### config.mk
export PLATFORM = asap7
export DESIGN_NAME = int_ctrl
export DESIGN_NICKNAME = d
export VERILOG_FILES = /design/src/rtl/int_ctrl.sv
export SDC_FILE = /design/constraint.sdc
export NUM_CORES = 1
export LEC_CHECK = 0
export BUFFER_PORTS_ARGS = -buffer_cell BUFx2_ASAP7_75t_R
export CAP_MARGIN = 20
export CORE_MARGIN = 1.5
export CORE_UTILIZATION = 35
export CORNER = TC
export CTS_CLUSTER_DIAMETER = 5
export CTS_CLUSTER_SIZE = 14
export DETAILED_ROUTE_END_ITERATION = 6
export GPL_TIMING_DRIVEN = 0
export PLACE_DENSITY = 0.7
export SETUP_SLACK_MARGIN = 40.0
export SLEW_MARGIN = 10
export SYNTH_ARGS = -nofsm -noshare
export SYNTH_HDL_FRONTEND = slang
export SYNTH_SLANG_ARGS = --single-unit
### constraint.sdc
# times in ps, capacitances in fF
create_clock -name clk -period 240 [get_ports clk]
set_clock_uncertainty 20 [all_clocks]
set_input_delay 24 -clock clk [delete_from_list [all_inputs] [get_ports clk]]
set_output_delay 24 -clock clk [all_outputs]
set_load 2 [all_outputs]
### src/rtl/int_ctrl.sv
// int_ctrl: four-source edge-triggered interrupt controller for the single-cycle CPU.
// It latches rising edges on irq as pending and qualifies them with a per-source
// mask and a global enable. The highest-priority eligible source is taken: a
// one-cycle int_take strobe with int_vec. Further takes are held off until reti.
// Ports:
//   clk, reset        - system clock (rising edge), async active-high reset
//   irq[3:0]          - request lines, edge-triggered, bit 0 highest priority
//   mask_we, mask_in  - per-source enable register load
//   gie_set, gie_clr  - global enable set/clear (clear wins)
//   reti              - return-from-interrupt strobe from uc
//   int_take          - one-cycle entry strobe (PC <= int_vec, push return PC)
//   int_vec           - vector of the source being taken
//   int_id            - index of source taken / in service
//   in_service        - high from take until reti is accepted
//   pending           - pending register
//   ie                - effective enables, mask & {4{gie}}
module int_ctrl #(
  parameter int unsigned     PC_W     = 10,
  parameter logic [PC_W-1:0] VEC_BASE = PC_W'(1008)
) (
  input  logic            clk,
  input  logic            reset,
  input  logic [3:0]      irq,
  input  logic            mask_we,
  input  logic [3:0]      mask_in,
  input  logic            gie_set,
  input  logic            gie_clr,
  input  logic            reti,
  output logic            int_take,
  output logic [PC_W-1:0] int_vec,
  output logic [1:0]      int_id,
  output logic            in_service,
  output logic [3:0]      pending,
  output logic [3:0]      ie
);

  localparam int unsigned N_SRC = 4;
  localparam int unsigned ID_W  = 2;

  typedef enum logic [1:0] {
    S_IDLE    = 2'd0,
    S_TAKE    = 2'd1,
    S_SERVICE = 2'd2
  } state_e;

  state_e           state_q, state_d;
  logic [N_SRC-1:0] irq_prev_q;
  logic [N_SRC-1:0] pending_q, pending_d;
  logic [N_SRC-1:0] mask_q, mask_d;
  logic             gie_q, gie_d;
  logic [ID_W-1:0]  id_q, id_d;

  logic [N_SRC-1:0] rise;
  logic [N_SRC-1:0] elig;
  logic [N_SRC-1:0] clr;
  logic [ID_W-1:0]  sel;

  // Edge detect and eligibility use the values registered before this edge
  assign rise = irq & ~irq_prev_q;
  assign elig = pending_q & mask_q & {N_SRC{gie_q}};

  // Fixed priority: lowest index wins, so scan from the top down
  always_comb begin
    sel = '0;
    for (int i = N_SRC - 1; i >= 0; i--) begin
      if (elig[i]) sel = ID_W'(i);
    end
  end

  // Next-state logic for FSM, pending, mask and global enable
  always_comb begin
    state_d = state_q;
    id_d    = id_q;
    clr     = '0;
    unique case (state_q)
      S_IDLE: begin
        if (|elig) begin
          state_d = S_TAKE;
          id_d    = sel;
          clr     = N_SRC'(1) << sel;
        end
      end
      S_TAKE:    state_d = S_SERVICE;
      S_SERVICE: if (reti) state_d = S_IDLE;
      default:   state_d = S_IDLE;
    endcase

    // A new edge on the bit being cleared keeps it pending
    pending_d = (pending_q & ~clr) | rise;
    mask_d    = mask_we ? mask_in : mask_q;
    gie_d     = gie_clr ? 1'b0 : (gie_set ? 1'b1 : gie_q);
  end

  // irq_prev resets high so lines held through reset are not seen as edges
  always_ff @(posedge clk or posedge reset) begin
    if (reset) begin
      state_q    <= S_IDLE;
      irq_prev_q <= '1;
      pending_q  <= '0;
      mask_q     <= '0;
      gie_q      <= 1'b0;
      id_q       <= '0;
    end else begin
      state_q    <= state_d;
      irq_prev_q <= irq;
      pending_q  <= pending_d;
      mask_q     <= mask_d;
      gie_q      <= gie_d;
      id_q       <= id_d;
    end
  end

  // Outputs are decodes of registered state only
  assign int_take   = (state_q == S_TAKE);
  assign in_service = (state_q == S_TAKE) || (state_q == S_SERVICE);
  assign int_id     = id_q;
  assign int_vec    = VEC_BASE + PC_W'({id_q, 2'b00});
  assign pending    = pending_q;
  assign ie         = mask_q & {N_SRC{gie_q}};

endmodule
==> flow_metrics.env <==
export IMPL_synth_area_sq_um=12.20
export IMPL_nFillCells=168
export IMPL_whs_path_depth=3
export IMPL_final_max_slew_viol_count=0
export IMPL_clock_path_buffers=2
export IMPL_ys_ff_latch=17
export IMPL_r2r_setup_slack_ps=14
export IMPL_hold_viol_final=0
export IMPL_numCtsBuffers=3
export IMPL_clk_latency_ps=44
export IMPL_maxCapViolations=0
export IMPL_crit_path_max_fanout=8
export IMPL_firstDrtPassIters=2
export IMPL_wl_microns=249
export IMPL_final_nets=194
export IMPL_cp_slowest_stage_delay_ps=64
export IMPL_place_area_sq_um=16.42
export IMPL_dp_hpwl_microns=189.1
export IMPL_hold_path_class="in2reg"
export IMPL_min_to="mask_q[2]$_DFFE_PP0P_"
export IMPL_die_w_microns=8.904
export IMPL_ir_worst_vdd_mv=11.14
export IMPL_max_freq_mhz=4422
export IMPL_cpMaxStageDelayCell="DFFASRHQNx1"
export IMPL_crit_type="reg2reg"
export IMPL_routed_via_density=4.439
export IMPL_portBuffers=27
export IMPL_power_density_mw_per_mm2=16880
export IMPL_finalSetupViolations=0
export IMPL_post_route_drc_count=0
export IMPL_place_inst=177
export IMPL_track_usage_pct=4.114
export IMPL_layout_common_cells="BUFx2 (54), TIEHIx1 (23), BUFx3 (20)"
export IMPL_worstMarginPinSlew_ps=150.5
export IMPL_crit_chain="BUFx6f, OR3x2, NAND2x1, OA21x2, BUFx6f"
export IMPL_ctsRootBufferMaster="BUFx2"
export IMPL_core_area_sq_um=33.37
export IMPL_final_common_cell="BUFx2"
export IMPL_ys_warn_count=1
export IMPL_netlist_instances=85
export IMPL_ff2ff_path_depth=5
export IMPL_startpoint_type="flip-flop"
export IMPL_yosysUniqueCellTypes=19
export IMPL_io_pins=36
export IMPL_antenna_left=0
export IMPL_finalNonFillerCells=221
export IMPL_cts_tree="built"
export IMPL_cp_end_kind="flip-flop"
export IMPL_drt_initial_drc_count=9
export IMPL_vias=981
export IMPL_routedWlPerCell_microns=1.127
export IMPL_place_congestion=0.4704
export IMPL_antenna_diode_count=0
export IMPL_postSynthAreaPerCell_sq_um=0.1436
export IMPL_grt_ovfl_total=0
export IMPL_outcome="complete, no violations"
export IMPL_fin_util_pct=61.60
export IMPL_p_total_w=0.0003469
export IMPL_num_rows=21
export IMPL_fin_crit_ps=226.1
export IMPL_min_from="mask_we"
export IMPL_grt_pass1_wl_microns=417
export IMPL_tns_ps=0
export IMPL_h_tree_depth=1
export IMPL_timing_rr_end="state_q[0]$_DFFE_PP0P_"
export IMPL_period_share_pct=94.23
export IMPL_rr_startpoint="gie_q$_DFFE_PP0P_"
export IMPL_grt_pass1_vias=1006
export IMPL_cp_required_ps=248
export IMPL_arrival_ps=235
export IMPL_die_area_sq_um=79.28
export IMPL_leakage_nw=16.27
export IMPL_syn2layout_area_growth_pct=68.47
export IMPL_grt_max_degree=18
export IMPL_drive_above_1_share_pct=56.98
export IMPL_maxSlewHeadroom_pct=52.96
export IMPL_rsz0062_at_grt="yes"
export IMPL_die_y_microns=8.904
export IMPL_initial_core_util_pct=36.56
export IMPL_crit_top_cell="BUFx6f"
export IMPL_clk_pin_slew_ps=29
export IMPL_clock_sinks=17
export IMPL_ys_seq_area_share_pct=52.81
export IMPL_design_area_sq_um=20.56
layer usage:
| metal | GRT usage (%) | wire length (microns) | vias to the layer above |
|---|---|---|---|
| M1 | - | - | 416 |
| M2 | 7.259 | 79 | 485 |
| M3 | 8.240 | 122 | 61 |
| M4 | 2.445 | 29 | 19 |
| M5 | 2.353 | 18 | 0 |
| M6 | 0 | 0 | 0 |
| M7 | 0 | 0 | - |
power breakdown:
part | internal, W | total (W) | switching, W
registers | 0.0000969 | 0.000113 | 0.0000158
logic | 0.000115 | 0.000192 | 0.0000774
clock network | 0.0000170 | 0.0000422 | 0.0000252
total | 0.000228 | 0.000347 | 0.000118
area by class of cell:
type | count | area [sq um] | area share, %
tie | 25 | 1.094 | 5.319
clock buffer | 4 | 0.2916 | 1.418
timing repair buffer | 67 | 5.657 | 27.52
inverter | 12 | 0.5395 | 2.624
buffer | 12 | 1.050 | 5.106
tap | 42 | 1.225 | 5.957
sequential | 17 | 6.444 | 31.35
multi-input combinational | 42 | 4.257 | 20.71
synth_stat cells:
master	n	area share [%]
AND2x2	2	1.4
AND3x1	2	1.4
AO21x1	2	1.4
AO21x2	2	1.7
AOI21x1	3	2.9
BUFx2	10	6.0
BUFx6f	2	2.4
DFFASRHQNx1	17	53
INVx1	12	4.3
NAND2x1	7	5.0
NOR2x1	8	5.7
OA21x2	8	6.7
OAI21x1	2	1.9
OAI22x1	1	1.2
OR3x1	2	1.4
OR3x2	2	1.7
TIEHIx1	1	0.36
TIELOx1	1	0.36
XOR2x2	1	1.3
state kept, by name, summed over array words and instances, names as in the netlist:
signal / cells
gie_q: 1
int_id: 2
irq_prev_q: 4
mask_q: 4
pending: 4
state_q: 2
timing repair:
action,4_1_cts,5_1_grt
endpoints found under the hold margin,27,0
setup endpoints to repair,17,19
pin swaps,1,3
setup buffers,8,5
resized for setup,22,2
hold buffers,27,0
how the worst max path moves through the flow:
stage,start,endpoint,slack (ps)
after floorplan,mask_q[2]$_DFFE_PP0P_,int_id[0]$_DFFE_PP0P_,23
after global placement,gie_q$_DFFE_PP0P_,pending[2]$_DFF_PP0_,18
after detailed placement,pending[2]$_DFF_PP0_,int_id[0]$_DFFE_PP0P_,16
after CTS,state_q[1]$_DFFE_PP0P_,in_service,14
after global routing,state_q[0]$_DFFE_PP0P_,in_service,9
final,gie_q$_DFFE_PP0P_,state_q[0]$_DFFE_PP0P_,14
logic make-up (layout without fill, tap and decap cells):
kind of cell | count (synthesis) | after routing | share of synthesized area [%]
XOR/XNOR | 1 | 1 | 1.314
AO/OA/AOI/OAI | 18 | 18 | 15.77
other | 2 | 25 | 0.7168
AND/OR/NAND/NOR | 23 | 23 | 16.73
flip-flops | 17 | 17 | 52.81
buffers and inverters | 24 | 95 | 12.66
stage by stage:
step / hold slack, ps / worst slack, ps
floorplan: -6.376 / 23.48
global placement: 10.62 / 18.38
finish: 4.479 / 13.85
CTS: 3.114 / 14.10
detailed placement: 10.76 / 16.43
global route: 2.998 / 8.505
critical path: cells and delay by family, from the launching register on:
kind	cells	cell delay (ps)
AO/OA/AOI/OAI	1	23
flip-flops	1	64
buffers and inverters	2	44
AND/OR/NAND/NOR	2	58
Power figures use the tool's default switching activity.
